--- config.mk ---
export PLATFORM = ihp-sg13g2
export DESIGN_NAME = oam_dma_controller_flat
export DESIGN_NICKNAME = d
export VERILOG_FILES = /design/src/rtl/oam_dma_if.sv /design/src/rtl/oam_dma_controller.sv /design/src/flat_wrapper.sv
export SDC_FILE = /design/constraint.sdc
export NUM_CORES = 1
export LEC_CHECK = 0
export BUFFER_PORTS_ARGS = -buffer_cell sg13g2_buf_2
export CORE_MARGIN = 17
export CORE_UTILIZATION = 50
export DETAILED_ROUTE_END_ITERATION = 8
export PLACE_DENSITY_LB_ADDON = 0.25
export SLEW_MARGIN = 20
export SYNTH_ARGS = -nofsm -noshare
export SYNTH_HDL_FRONTEND = slang
export SYNTH_SLANG_ARGS = --single-unit
--- constraint.sdc ---
create_clock -name clk -period 1.4 [get_ports clk]
set_input_delay 0.14 -clock clk [delete_from_list [all_inputs] [get_ports clk]]
set_output_delay 0.14 -clock clk [all_outputs]
set_load 0.03 [all_outputs]
--- src/rtl/oam_dma_if.sv ---
// oam_dma_if: CPU-side bus and DMA bus-master signals of the sprite DMA controller
interface oam_dma_if;
  logic        cpu_ce;
  logic [15:0] cpu_addr;
  logic        cpu_wr;
  logic [7:0]  cpu_wdata;
  logic [7:0]  bus_rdata;
  logic        cpu_rdy;
  logic        bus_grant;
  logic        dma_cs_n;
  logic        dma_rd;
  logic        dma_wr;
  logic [15:0] dma_addr;
  logic [7:0]  dma_wdata;
  logic        dma_active;
  logic        dma_done;
  modport master (
    input  cpu_ce, cpu_addr, cpu_wr, cpu_wdata, bus_rdata,
    output cpu_rdy, bus_grant, dma_cs_n, dma_rd, dma_wr, dma_addr, dma_wdata, dma_active, dma_done
  );
  modport slave (
    output cpu_ce, cpu_addr, cpu_wr, cpu_wdata, bus_rdata,
    input  cpu_rdy, bus_grant, dma_cs_n, dma_rd, dma_wr, dma_addr, dma_wdata, dma_active, dma_done
  );
endinterface

--- src/rtl/oam_dma_controller.sv ---
// oam_dma_controller: NES $4014 sprite DMA, copies page P to the OAM data port while halting the CPU
module oam_dma_controller #(
  parameter logic [15:0] DMA_REG_ADDR  = 16'h4014,
  parameter logic [15:0] OAM_DATA_ADDR = 16'h2004
) (
  input logic        clk,
  input logic        rst,
  oam_dma_if.master  bus
);
  typedef enum logic [2:0] {IDLE, HALT, ALIGN, READ, WRITE} state_t;
  state_t state, state_nx;
  logic [7:0] page, idx, wdata;
  logic parity, done, trig, last;
  assign trig = state == IDLE && bus.cpu_ce && bus.cpu_wr && bus.cpu_addr == DMA_REG_ADDR;
  assign last = state == WRITE && idx == 8'hff;
  always_ff @(posedge clk)
    if (rst) state <= IDLE;
    else state <= state_nx;
  // parity is the pre-toggle value; HALT enters READ only if the next cycle is a get
  always_comb begin
    state_nx = state;
    if (bus.cpu_ce)
      case (state)
        IDLE:    state_nx = trig ? HALT : IDLE;
        HALT:    state_nx = parity ? READ : ALIGN;
        ALIGN:   state_nx = READ;
        READ:    state_nx = WRITE;
        WRITE:   state_nx = last ? IDLE : READ;
        default: state_nx = IDLE;
      endcase
  end
  always_ff @(posedge clk)
    if (rst) begin
      page   <= '0;
      idx    <= '0;
      wdata  <= '0;
      parity <= 1'b0;
      done   <= 1'b0;
    end else begin
      done <= 1'b0;
      if (bus.cpu_ce) begin
        parity <= ~parity;
        done   <= last;
        if (trig) begin
          page <= bus.cpu_wdata;
          idx  <= '0;
        end
        if (state == READ) wdata <= bus.bus_rdata;
        if (state == WRITE && !last) idx <= idx + 8'd1;
      end
    end
  assign bus.cpu_rdy    = state == IDLE;
  assign bus.dma_active = state != IDLE;
  assign bus.bus_grant  = state == ALIGN || state == READ || state == WRITE;
  assign bus.dma_rd     = state == READ;
  assign bus.dma_wr     = state == WRITE;
  assign bus.dma_cs_n   = !(state == READ || state == WRITE);
  assign bus.dma_addr   = state == READ ? {page, idx} : state == WRITE ? OAM_DATA_ADDR : 16'h0000;
  assign bus.dma_wdata  = wdata;
  assign bus.dma_done   = done;
endmodule

--- src/flat_wrapper.sv ---
// flat-port wrapper written by rule: the top's interface ports become plain ports
module oam_dma_controller_flat 
#(
  parameter logic [15:0] DMA_REG_ADDR  = 16'h4014,
  parameter logic [15:0] OAM_DATA_ADDR = 16'h2004
)
  (clk, rst, bus_cpu_ce, bus_cpu_addr, bus_cpu_wr, bus_cpu_wdata, bus_bus_rdata, bus_cpu_rdy, bus_bus_grant, bus_dma_cs_n, bus_dma_rd, bus_dma_wr, bus_dma_addr, bus_dma_wdata, bus_dma_active, bus_dma_done);
  oam_dma_if bus_i ();
  input logic clk;
  input logic rst;
  input wire logic [$bits(bus_i.cpu_ce)-1:0] bus_cpu_ce;
  input wire logic [$bits(bus_i.cpu_addr)-1:0] bus_cpu_addr;
  input wire logic [$bits(bus_i.cpu_wr)-1:0] bus_cpu_wr;
  input wire logic [$bits(bus_i.cpu_wdata)-1:0] bus_cpu_wdata;
  input wire logic [$bits(bus_i.bus_rdata)-1:0] bus_bus_rdata;
  output wire logic [$bits(bus_i.cpu_rdy)-1:0] bus_cpu_rdy;
  output wire logic [$bits(bus_i.bus_grant)-1:0] bus_bus_grant;
  output wire logic [$bits(bus_i.dma_cs_n)-1:0] bus_dma_cs_n;
  output wire logic [$bits(bus_i.dma_rd)-1:0] bus_dma_rd;
  output wire logic [$bits(bus_i.dma_wr)-1:0] bus_dma_wr;
  output wire logic [$bits(bus_i.dma_addr)-1:0] bus_dma_addr;
  output wire logic [$bits(bus_i.dma_wdata)-1:0] bus_dma_wdata;
  output wire logic [$bits(bus_i.dma_active)-1:0] bus_dma_active;
  output wire logic [$bits(bus_i.dma_done)-1:0] bus_dma_done;
  assign bus_i.cpu_ce = bus_cpu_ce;
  assign bus_i.cpu_addr = bus_cpu_addr;
  assign bus_i.cpu_wr = bus_cpu_wr;
  assign bus_i.cpu_wdata = bus_cpu_wdata;
  assign bus_i.bus_rdata = bus_bus_rdata;
  assign bus_cpu_rdy = bus_i.cpu_rdy;
  assign bus_bus_grant = bus_i.bus_grant;
  assign bus_dma_cs_n = bus_i.dma_cs_n;
  assign bus_dma_rd = bus_i.dma_rd;
  assign bus_dma_wr = bus_i.dma_wr;
  assign bus_dma_addr = bus_i.dma_addr;
  assign bus_dma_wdata = bus_i.dma_wdata;
  assign bus_dma_active = bus_i.dma_active;
  assign bus_dma_done = bus_i.dma_done;
  oam_dma_controller #(.DMA_REG_ADDR(DMA_REG_ADDR), .OAM_DATA_ADDR(OAM_DATA_ADDR)) u_core (.clk(clk), .rst(rst), .bus(bus_i));
endmodule
== Yosys cells after proc, flatten, opt, wreduce, memory -nomap -nowiden ==
Index checks and enable logic that the tools add are counted.

* Add/sub/neg operators: 1
* Equality and inequality tests: 6
* Muxes and demuxes: 8
* Bitwise gates (word level): 2
* Reductions and logical operators: 17

{| class="wikitable"
|+ Operators by type and width
! operator !! count
|-
| 16-bit by 15-bit equality test with 1-bit output (second input constant) || 1
|-
| 16-bit 2-to-1 mux || 1
|-
| 8-bit 2-to-1 mux || 2
|-
| 3-bit one-hot mux with 5 select lines || 1
|-
| 14-bit 2-to-1 mux || 1
|-
| 8-bit by 1-bit adder with 8-bit output (second input constant) || 1
|-
| 8-bit equality test (second input constant) || 1
|-
| 3-bit by 2-bit equality test with 1-bit output (second input constant) || 2
|-
| 2-bit AND reduction || 3
|-
| 1-bit logical AND || 5
|-
| 3-bit by 1-bit equality test with 1-bit output (second input constant) || 1
|-
| 3-bit equality test (second input constant) || 1
|-
| 3-bit logical NOT || 1
|-
| 1-bit logical OR || 3
|-
| 3-bit nonzero test || 1
|-
| 1-bit logical NOT || 2
|-
| 1-bit 2-to-1 mux || 2
|-
| 2-bit 2-to-1 mux || 1
|-
| 1-bit NOT || 2
|-
| 2-bit nonzero test || 1
|-
| 2-bit OR reduction || 1
|}

* Bits in registers: 29
* Input bits: 36
* Output and inout port bits: 31
* Word-level logic and storage cells: 40

== Longest topological paths before layout ==
Gate-level depths: netlist of the first run.

* Depth in word-level cells: 6
* Mapped depth: 7
* Depth with buffers taken out: 6

== Least setup slack after synthesis of the first run ==
Ideal clock, no wire load.

* Kind: register to register
* Start point: register u_core.state[0]
* End point: register u_core.state[0]
* Library setup time: 0.123 ns
* Arrival: 1.253 ns
* Data required time: 1.277 ns
* Slack: 0.023 ns
* Cell stages (with the launch flop): 7
* Buffers on the path: 1
* Clock period less this slack: 1.377 ns
* Cells stage by stage: dfrbpq_1 nor3_1 and4_1 and4_1 buf_2 nor3_1 a21oi_1

* Word-level cells in the longest chain between the ends: 6
* Elaborated cells between the ends (all ways): 12
* Classes of those cells: eq/ne: 4; mux: 3; reduce/logical: 5

{| class="wikitable"
|+ Ends and longest elaborated chain
! element !! line !! text
|-
| start, declared || oam_dma_controller.sv:11 || <nowiki>state_t state, state_nx;</nowiki>
|-
| start signal, assigned || oam_dma_controller.sv:18 || <nowiki>else state <= state_nx;</nowiki>
|-
| 3-bit logical NOT (*) || n/a ||
|-
| named net bus_cpu_rdy || flat_wrapper.sv:16 || <nowiki>output wire logic [$bits(bus_i.cpu_rdy)-1:0] bus_cpu_rdy;</nowiki>
|-
| 1-bit logical AND (3 in a row) || oam_dma_controller.sv:14 || <nowiki>assign trig = state == IDLE && bus.cpu_ce && bus.cpu_wr && bus.cpu_addr == DMA_REG_ADDR;</nowiki>
|-
| 1-bit 2-to-1 mux || oam_dma_controller.sv:24 || <nowiki>IDLE: state_nx = trig ? HALT : IDLE;</nowiki>
|-
| 3-bit one-hot mux with 5 select lines (*) || oam_dma_controller.sv:23 || <nowiki>case (state)</nowiki>
|}

The timed path passes the listed nets; every way through them passes the cells marked *.
A chain may end at the register's enable or synchronous reset.

== Final worst setup path of the first run ==
* Start point: register u_core.state[0]
* End point: output port bus_dma_addr[13]

* Word-level cells in the longest chain between the ends: 3
* Elaborated cells between the ends (all ways): 4
* Classes of those cells: eq/ne: 2; mux: 2

{| class="wikitable"
|+ Ends and longest elaborated chain
! element !! line !! text
|-
| 3-bit equality test || oam_dma_controller.sv:58 || <nowiki>assign bus.dma_addr = state == READ ? {page, idx} : state == WRITE ? OAM_DATA_ADDR : 16'h0000;</nowiki>
|-
| 14-bit 2-to-1 mux || oam_dma_controller.sv:58 ||
|-
| 16-bit 2-to-1 mux (*) || oam_dma_controller.sv:58 ||
|-
| end, declared || flat_wrapper.sv:21 || <nowiki>output wire logic [$bits(bus_i.dma_addr)-1:0] bus_dma_addr;</nowiki>
|}

Mark *: on every way between the ends. The rest lies on a longest branch, timed or not.

==> results.sh, run 1 <==
export IMPL_status="finished, final reports clean"
export IMPL_synth_most_common_cell="nand2_1"
export IMPL_worstPathMaxFanout=8
export IMPL_start_kind="register"
export IMPL_critPathRequiredTime_ps=1260
export IMPL_tap_cells=0
export IMPL_fp_dieH_um=110
export IMPL_clk_latency_ps=220
export IMPL_hpwlAfterDp_um=5110
export IMPL_postRouteAntennaNets=0
export IMPL_wire_per_inst_um=20.6
export IMPL_drv_cap=0
export IMPL_die_area_um2=12000
export IMPL_synth_distinct_cells=27
export IMPL_vias=1606
export IMPL_r2r_end="u_core.page[6]$_SDFFE_PP0P_"
export IMPL_p_per_area_nw_per_um2=430
export IMPL_netlist_top_cells_count="34 x nand2_1, 31 x a21oi_1, 29 x dfrbpq_1"
export IMPL_timing_slew_headroom_pct=89.7
export IMPL_tns_ps=0
export IMPL_power_mw=1.69
export IMPL_final_nets=342
export IMPL_tightest_slew_ps=257
export IMPL_worstSetupPathDepth=6
export IMPL_leakage_nw=113
export IMPL_syn_cell_area_um2=2860
export IMPL_yosysWarningCount=1
export IMPL_clock_path_buffers=2
export IMPL_syn_avg_cell_area_um2=15.2
export IMPL_fin_crit_sh_pct=91.8
export IMPL_pin_count=67
export IMPL_rr_startpoint="u_core.state[1]$_SDFFE_PP0P_"
export IMPL_cp_cell_sequence="buf_1 > nand2_1 > nor2_2 > buf_2 > a21o_1 > buf_2"
export IMPL_fmax_mhz=778
export IMPL_path_common_cell="buf_2"
export IMPL_clock_skew_final_ps=7.32
export IMPL_rows=19
export IMPL_drv_fanout=0
export IMPL_top_layer="Metal4"
export IMPL_r2r_cells=7
export IMPL_insertedDiodeCount=0
export IMPL_hold_viol_final=0
export IMPL_grt_overflow_total=0
export IMPL_drive_gt1_share_pct=28.3
export IMPL_finalSetupViolations=0
export IMPL_cts_root_buf="buf_4"
export IMPL_endpoint="bus_dma_addr[13]"
export IMPL_fp_dieW_um=110
export IMPL_rrSetupSlack_ps=140
export IMPL_cts_buffers=9
export IMPL_grt_pass1_vias=1608
export IMPL_cts_hold_buf=0
export IMPL_grt_max_degree=9
export IMPL_drv_slew=0
export IMPL_synth_top_flop_cell="dfrbpq_1"
export IMPL_yosysTopAreaCellShare_pct=49.6
export IMPL_ys_seq_elements=29
export IMPL_slowest_delay_ps=180
export IMPL_cts_tree="done"
export IMPL_routed_wl_um=6330
export IMPL_synth_top_cell_by_area="dfrbpq_1"
export IMPL_fin_crit_ps=1280
export IMPL_synth_seq_area_share_pct=49.6
export IMPL_grt_pass1_wl_um=10000
export IMPL_slowest_stage="dfrbpq_1"
export IMPL_hold_path_class="input port to register"
export IMPL_gp_congestion=0.534
export IMPL_cp_end_kind="output port"
export IMPL_clkSinkCount=29
export IMPL_critical_path_class="register to output port"
export IMPL_htreeDepth=3
export IMPL_ir_drop_v=0.00334
export IMPL_path_delay_family="buffers and inverters"
export IMPL_wl_metal4_um=236
export IMPL_synthTopCellsByArea="dfrbpq_1 50%, a21oi_1 9.8%, nand2_1 8.6%, and2_1 3.8%, nand2b_1 3.2%"
export IMPL_crit_buf_inv=3
export IMPL_grt_use_total_pct=7.57
export IMPL_antenna_found_initial=0
export IMPL_start_util_pct=52.9
export IMPL_wl_metal2_um=3190
export IMPL_rsz0062_at_grt="no"
export IMPL_vias_per_cell=5.23
export IMPL_drc=0
export IMPL_drtIter0Drc=131
export IMPL_routed_wl_metal3_um=2910
export IMPL_syn2layout_area_growth_pct=37.5
export IMPL_critPathLaunch="u_core.state[0]$_SDFFE_PP0P_"
export IMPL_coreArea_um2=5410
export IMPL_firstDrtPassIters=4
export IMPL_worstPathArrival_ps=1140
export IMPL_clk_pin_slew_ps=40
export IMPL_numPortBuffers=66
export IMPL_netlist_instances=188
[power breakdown]
part,internal [mW],total [mW],switching (mW)
registers,1.13,1.14,0.00480
logic,0.0498,0.119,0.0691
clock network,0.241,0.438,0.197
total,1.42,1.69,0.271
[metal layers]
layer | vias up | global-route usage [%]
Metal5 | - | 0
Metal1 | 875 | -
Metal2 | 682 | 19.1
Metal3 | 49 | 12.1
Metal4 | 0 | 0
[state kept, by name, indices dropped and copies added, names as in the netlist]
name	flops
u_core.bus.dma_wdata	8
u_core.idx	8
u_core.page	8
u_core.state	3
u_core.bus.dma_done	1
u_core.parity	1
[cell usage in the layout (no fill, tap or decap), types with 2 or more instances in the layout]
cell type / instances
buf_4: 9
a21o_1: 4
dfrbpq_1: 29
buf_8: 2
buf_2: 70
inv_1: 10
nand3b_1: 3
nand2b_1: 10
tiehi: 29
nand2_1: 34
a22oi_1: 3
a21oi_1: 31
nor2_1: 4
and2_1: 12
o21ai_1: 5
buf_1: 17
a221oi_1: 3
nand3_1: 6
and4_1: 2
nor4_1: 4
nor3_1: 9
nor2_2: 2
[cells by family after synthesis]
logic type	count (synthesis)	share of synthesized area (%)
other	1	0.253
XOR/XNOR	1	0.507
buffers and inverters	18	4.82
multiplexers	1	0.634
AND/OR/NAND/NOR	92	28.3
flip-flops	29	49.6
AO/OA/AOI/OAI	46	15.8
[area by class of cell]
cell class / count / area, µm²
clock inverters: 3 / 16.3
inverters: 8 / 45.4
multi-input cells: 140 / 1310
repair buffers: 89 / 806
fillers: 262 / 1480
flip-flops and latches: 29 / 1420
clock buffers: 9 / 131
tie cells: 29 / 210
[worst min path at each step]
stage                                                     from                                    to  cells after the start
after global placement    u_core.bus.dma_wdata[5]$_SDFFE_PP0P_  u_core.bus.dma_wdata[5]$_SDFFE_PP0P_                      2
final                                                      rst            u_core.idx[4]$_SDFFE_PP0P_                      2
after CTS                                                  rst            u_core.idx[4]$_SDFFE_PP0P_                      2
after global routing                          bus_bus_rdata[5]  u_core.bus.dma_wdata[5]$_SDFFE_PP0P_                      3
after detailed placement  u_core.bus.dma_wdata[5]$_SDFFE_PP0P_  u_core.bus.dma_wdata[5]$_SDFFE_PP0P_                      2
after floorplan                               bus_bus_rdata[0]  u_core.bus.dma_wdata[0]$_SDFFE_PP0P_                      2
[metrics by stage]
step           setup slack (ps)  instances  util [%]  instance area [µm²]  hold WS, ps
2_1_floorplan              23.4        216         -                 3070          246
3_3_place_gp                189        296      69.8                 3780          286
3_5_place_dp                141        296      69.8                 3780          288
4_1_cts                    16.5        307      72.4                 3920         74.8
5_1_grt                    3.08        307      72.7                 3940         72.3
6_report                    115        307      72.7                 3940         81.8
[timing repair]
action                                  4_1_cts  5_1_grt
hold endpoints to repair                      0        0
pin swaps                                     0        0
endpoints found under the setup margin        2       15
setup buffers                                 0        0
resized for setup                             0        8
Power figures use the tool's default switching activity.
==> run 2: changes to the inputs <==
CORE_UTILIZATION = 30   (was 50)
==> results.sh, run 2 (synthesized netlist as in run 1, its figures left out) <==
export IMPL_fin_crit_ps=1280
export IMPL_layout_common_cells="68 x buf_2, 34 x nand2_1, 31 x a21oi_1"
export IMPL_grt_pass1_wl_um=10100
export IMPL_seq_power_share_pct=66.9
export IMPL_cp_end_kind="output port"
export IMPL_drv_fanout=0
export IMPL_numPortBuffers=66
export IMPL_place_ws_ps=90.9
export IMPL_drtIter0Drc=36
export IMPL_grt_pass1_vias=1615
export IMPL_drv_slew=0
export IMPL_p_sw_mw=0.277
export IMPL_slowest_stage="dfrbpq_1"
export IMPL_dp_cells=292
export IMPL_clk_pin_slew_ps=40
export IMPL_hpwlAfterDp_um=5230
export IMPL_min_to="u_core.bus.dma_wdata[2]$_SDFFE_PP0P_"
export IMPL_status="finished, final reports clean"
export IMPL_ir_drop_v=0.0145
export IMPL_setup_ws_ps=117
export IMPL_cts_tree="done"
export IMPL_p_per_area_nw_per_um2=439
export IMPL_leakage_nw=338
export IMPL_antenna_found_initial=0
export IMPL_hold_path_class="input port to register"
export IMPL_cts_hold_buf=0
export IMPL_timing_slew_headroom_pct=88.4
export IMPL_critical_path_class="register to output port"
export IMPL_start_util_pct=31.2
export IMPL_postPlaceCellArea_um2=3720
export IMPL_coreArea_um2=9160
export IMPL_crit_buf_inv=4
export IMPL_routed_wl_metal3_um=2990
export IMPL_grt_max_degree=9
export IMPL_fin_area_um2=3880
export IMPL_rrSetupSlack_ps=130
export IMPL_drc=0
export IMPL_clkSinkCount=29
export IMPL_cts_root_buf="buf_4"
export IMPL_gp_congestion=0.516
export IMPL_vias_per_cell=5.09
export IMPL_worstPathArrival_ps=1140
export IMPL_critPathRequiredTime_ps=1260
export IMPL_pwr_share_clk_pct=26.2
export IMPL_p_sw_share_pct=16.3
export IMPL_grt_overflow_total=0
export IMPL_grt_use_total_pct=5.28
export IMPL_comb_power_share_pct=6.9
export IMPL_drive_gt1_share_pct=26.6
export IMPL_cts_buffers=9
export IMPL_cp_cell_sequence="buf_2 > nor2_1 > buf_4 > buf_2 > and2_1 > buf_2"
export IMPL_postRouteAntennaNets=0
export IMPL_fin_crit_sh_pct=91.6
export IMPL_final_common_cell="buf_2"
export IMPL_clock_skew_final_ps=6.42
export IMPL_tap_cells=0
export IMPL_path_delay_family="buffers and inverters"
export IMPL_r2r_end="u_core.page[3]$_SDFFE_PP0P_"
export IMPL_drv_cap=0
export IMPL_insertedDiodeCount=0
export IMPL_wire_per_inst_um=21.4
export IMPL_vias=1548
export IMPL_tns_ps=0
export IMPL_clk_latency_ps=220
export IMPL_hold_viol_final=0
export IMPL_die_area_um2=17300
export IMPL_p_int_mw=1.42
export IMPL_routed_wl_um=6510
export IMPL_firstDrtPassIters=4
export IMPL_min_path_cells=3
export IMPL_final_nets=339
export IMPL_fp_dieW_um=132
export IMPL_min_from="bus_bus_rdata[2]"
export IMPL_clock_path_buffers=2
export IMPL_wl_metal2_um=3460
export IMPL_worstPathMaxFanout=8
export IMPL_power_mw=1.70
export IMPL_rr_startpoint="u_core.state[0]$_SDFFE_PP0P_"
export IMPL_pin_count=67
export IMPL_rows=25
export IMPL_finish_utilization_pct=42.3
export IMPL_finalSetupViolations=0
export IMPL_fmax_mhz=779
export IMPL_fp_dieH_um=132
export IMPL_hold_ws_ps=87.7
export IMPL_fin_cells=304
export IMPL_wl_metal4_um=59
export IMPL_r2r_cells=6
export IMPL_start_kind="register"
export IMPL_syn2layout_area_growth_pct=35.4
export IMPL_htreeDepth=3
export IMPL_rsz0062_at_grt="no"
export IMPL_tightest_slew_ps=290
export IMPL_slowest_delay_ps=210
export IMPL_path_common_cell="buf_2"
==> run 2: cell count changes in the layout (fill, tap and decap cells not counted) <==
cell | before | now
buf_2 | 70 | 68
buf_4 | 9 | 10
buf_8 | 2 | 0
inv_1 | 10 | 11
inv_2 | 1 | 0
nor2_1 | 4 | 6
nor2_2 | 2 | 0
==> run 2: cell type report <==
class / count / area, µm²
clock buffers: 9 / 131
clock inverters: 3 / 16.3
fillers: 611 / 5290
inverters: 8 / 43.5
multi-input cells: 140 / 1300
flip-flops and latches: 29 / 1420
tie cells: 29 / 210
repair buffers: 86 / 755
==> run 2: worst register-to-register path, stage delays in order (launching register included) <==
cell and delay, ps:
dfrbpq_1 220, nor3_1 160, and4_1 190, and4_2 240, buf_1 160, nand2b_1 100
a21oi_1 70
==> run 2: per-layer routing <==
| metal | share of wire (%) | track usage, % | up-vias |
|---|---|---|---|
| Metal1 | - | - | 870 |
| Metal2 | 53 | 13.3 | 667 |
| Metal3 | 46 | 8.39 | 11 |
| Metal4 | 0.91 | 0 | 0 |
| Metal5 | 0 | 0 | - |
==> run 2: worst max-delay path by stage <==
| stage | start | cells after the start | end |
|---|---|---|---|
| after floorplan | u_core.state[0]$_SDFFE_PP0P_ | 6 | u_core.state[0]$_SDFFE_PP0P_ |
| after global placement | bus_cpu_ce | 7 | u_core.page[4]$_SDFFE_PP0P_ |
| after detailed placement | u_core.state[0]$_SDFFE_PP0P_ | 6 | u_core.page[2]$_SDFFE_PP0P_ |
| after global routing | u_core.state[2]$_SDFFE_PP0P_ | 6 | bus_dma_addr[15] |
| final | u_core.state[2]$_SDFFE_PP0P_ | 6 | bus_dma_addr[15] |
| after CTS | u_core.state[2]$_SDFFE_PP0P_ | 6 | bus_dma_addr[15] |
==> run 2: timing repair <==
| item | 4_1_cts | 5_1_grt |
|---|---|---|
| setup endpoints to repair | 6 | 11 |
| gates resized for setup | 1 | 3 |
| setup buffers | 0 | 0 |
==> run 2: power by group through the flow <==
stage / sequential [mW] / clock, mW / combinational, mW
after CTS: 1.14 / 0.459 / 0.117
after global routing: 1.14 / 0.502 / 0.130
after floorplan: 1.15 / 0 / 0.0571
after global placement: 1.15 / 0 / 0.116
final: 1.14 / 0.446 / 0.117
after detailed placement: 1.15 / 0 / 0.116
==> run 3: changes to the inputs <==
SETUP_SLACK_MARGIN = 0.3   (was unset)
==> results.sh, run 3 (synthesized netlist as in run 1, its figures left out) <==
export IMPL_rsz0062_at_grt="yes"
export IMPL_fin_crit_ps=1130
export IMPL_numPortBuffers=66
export IMPL_hold_path_class="input port to register"
export IMPL_p_sw_share_pct=17.0
export IMPL_critPathLaunch="u_core.state[1]$_SDFFE_PP0P_"
export IMPL_drtIter0Drc=71
export IMPL_finalSetupViolations=0
export IMPL_firstDrtPassIters=4
export IMPL_r2r_cells=5
export IMPL_clk_latency_ps=230
export IMPL_postRouteAntennaNets=0
export IMPL_ir_drop_v=0.00300
export IMPL_cp_end_kind="register"
export IMPL_start_kind="register"
export IMPL_drv_slew=0
export IMPL_pin_count=67
export IMPL_grt_overflow_total=0
export IMPL_finish_utilization_pct=47.5
export IMPL_clock_skew_final_ps=3.01
export IMPL_min_path_cells=2
export IMPL_drv_fanout=0
export IMPL_clkSinkCount=29
export IMPL_fp_dieH_um=132
export IMPL_grt_pass1_vias=1685
export IMPL_gp_congestion=0.504
export IMPL_drv_cap=0
export IMPL_clock_path_buffers=2
export IMPL_critPathRequiredTime_ps=1490
export IMPL_pwr_share_clk_pct=28.0
export IMPL_clk_pin_slew_ps=40
export IMPL_drc=0
export IMPL_vias=1633
export IMPL_status="finished, final reports clean"
export IMPL_worstPathMaxFanout=5
export IMPL_layout_common_cells="59 x buf_2, 29 x a21oi_1, 29 x tiehi"
export IMPL_drive_gt1_share_pct=36.4
export IMPL_die_area_um2=17300
export IMPL_worstPathArrival_ps=1220
export IMPL_syn2layout_area_growth_pct=52.0
export IMPL_fp_dieW_um=132
export IMPL_critical_path_class="register to register"
export IMPL_rr_startpoint="u_core.state[1]$_SDFFE_PP0P_"
export IMPL_vias_per_cell=5.17
export IMPL_final_nets=347
export IMPL_timing_slew_headroom_pct=89.3
export IMPL_grt_max_degree=9
export IMPL_leakage_nw=325
export IMPL_cts_root_buf="buf_4"
export IMPL_tightest_slew_ps=269
export IMPL_wire_per_inst_um=21.4
export IMPL_cts_tree="done"
export IMPL_rows=25
export IMPL_cts_buffers=9
export IMPL_hpwlAfterDp_um=5230
export IMPL_fmax_mhz=886
export IMPL_p_per_area_nw_per_um2=406
export IMPL_routed_wl_um=6780
export IMPL_comb_power_share_pct=7.6
export IMPL_power_mw=1.77
export IMPL_p_sw_mw=0.301
export IMPL_grt_pass1_wl_um=10500
export IMPL_fin_crit_sh_pct=80.6
export IMPL_start_util_pct=31.2
export IMPL_p_int_mw=1.47
export IMPL_antenna_found_initial=0
export IMPL_hold_ws_ps=62.6
export IMPL_htreeDepth=3
export IMPL_min_from="rst"
export IMPL_final_common_cell="buf_2"
export IMPL_grt_use_total_pct=5.51
export IMPL_tap_cells=0
export IMPL_coreArea_um2=9160
export IMPL_seq_power_share_pct=64.4
export IMPL_hold_viol_final=0
export IMPL_insertedDiodeCount=0
export IMPL_tns_ps=0
## run 3: cell types whose count changed in the layout (fill, tap and decap cells not counted), sizes merged
cell | previous run | this run
buf | 95 | 107
## run 3: critical path, stage by stage (launching register included)
cell	delay, ps
dfrbpq_2	210
nor3_2	120
and4_1	160
and4_2	270
nand2b_2	150
a221oi_1	90
## run 3: stage by stage
stage	instances	cell area (µm²)	setup slack [ps]
global placement	291	3760	183
finish	316	4350	272
global route	316	4350	187
detailed placement	291	3760	129
floorplan	216	3140	237
CTS	316	4240	280
## run 3: final cells by class
class | instances | area (µm²)
clock buffers | 13 | 160
clock inverters | 3 | 16.3
fillers | 574 | 4810
inverters | 8 | 49.0
multi-input cells | 140 | 1380
flip-flops and latches | 29 | 1430
tie cells | 29 | 210
repair buffers | 94 | 1100
## run 3: path summary, 6_finish.rpt
kind / to / slack [ps]
worst max-delay path: u_core.idx[0]$_SDFFE_PP0P_ / 270
worst max register to register: u_core.idx[0]$_SDFFE_PP0P_ / 270
worst min register to register: u_core.page[4]$_SDFFE_PP0P_ / 300
worst min-delay path: u_core.state[1]$_SDFFE_PP0P_ / 60
## run 3: repair_timing
action                     4_1_cts  5_1_grt
hold buffers                     0        0
pin swaps                        4        3
setup endpoints to repair       35       33
setup buffers                    9        0
resized for setup               38       14
## run 3: power groups by stage
| stage | clock network [mW] | logic, mW | registers, mW |
|---|---|---|---|
| after floorplan | 0 | 0.0580 | 1.15 |
| after global placement | 0 | 0.117 | 1.15 |
| after detailed placement | 0 | 0.117 | 1.15 |
| after CTS | 0.510 | 0.130 | 1.14 |
| after global routing | 0.549 | 0.148 | 1.14 |
| final | 0.495 | 0.134 | 1.14 |
## run 3: layer usage
layer | wire length [µm] | up-vias | track usage [%]
Metal4 | 180 | 0 | 0
Metal2 | 3520 | 698 | 13.8
Metal3 | 3070 | 39 | 8.86
Metal1 | - | 896 | -
Metal5 | 0 | - | 0
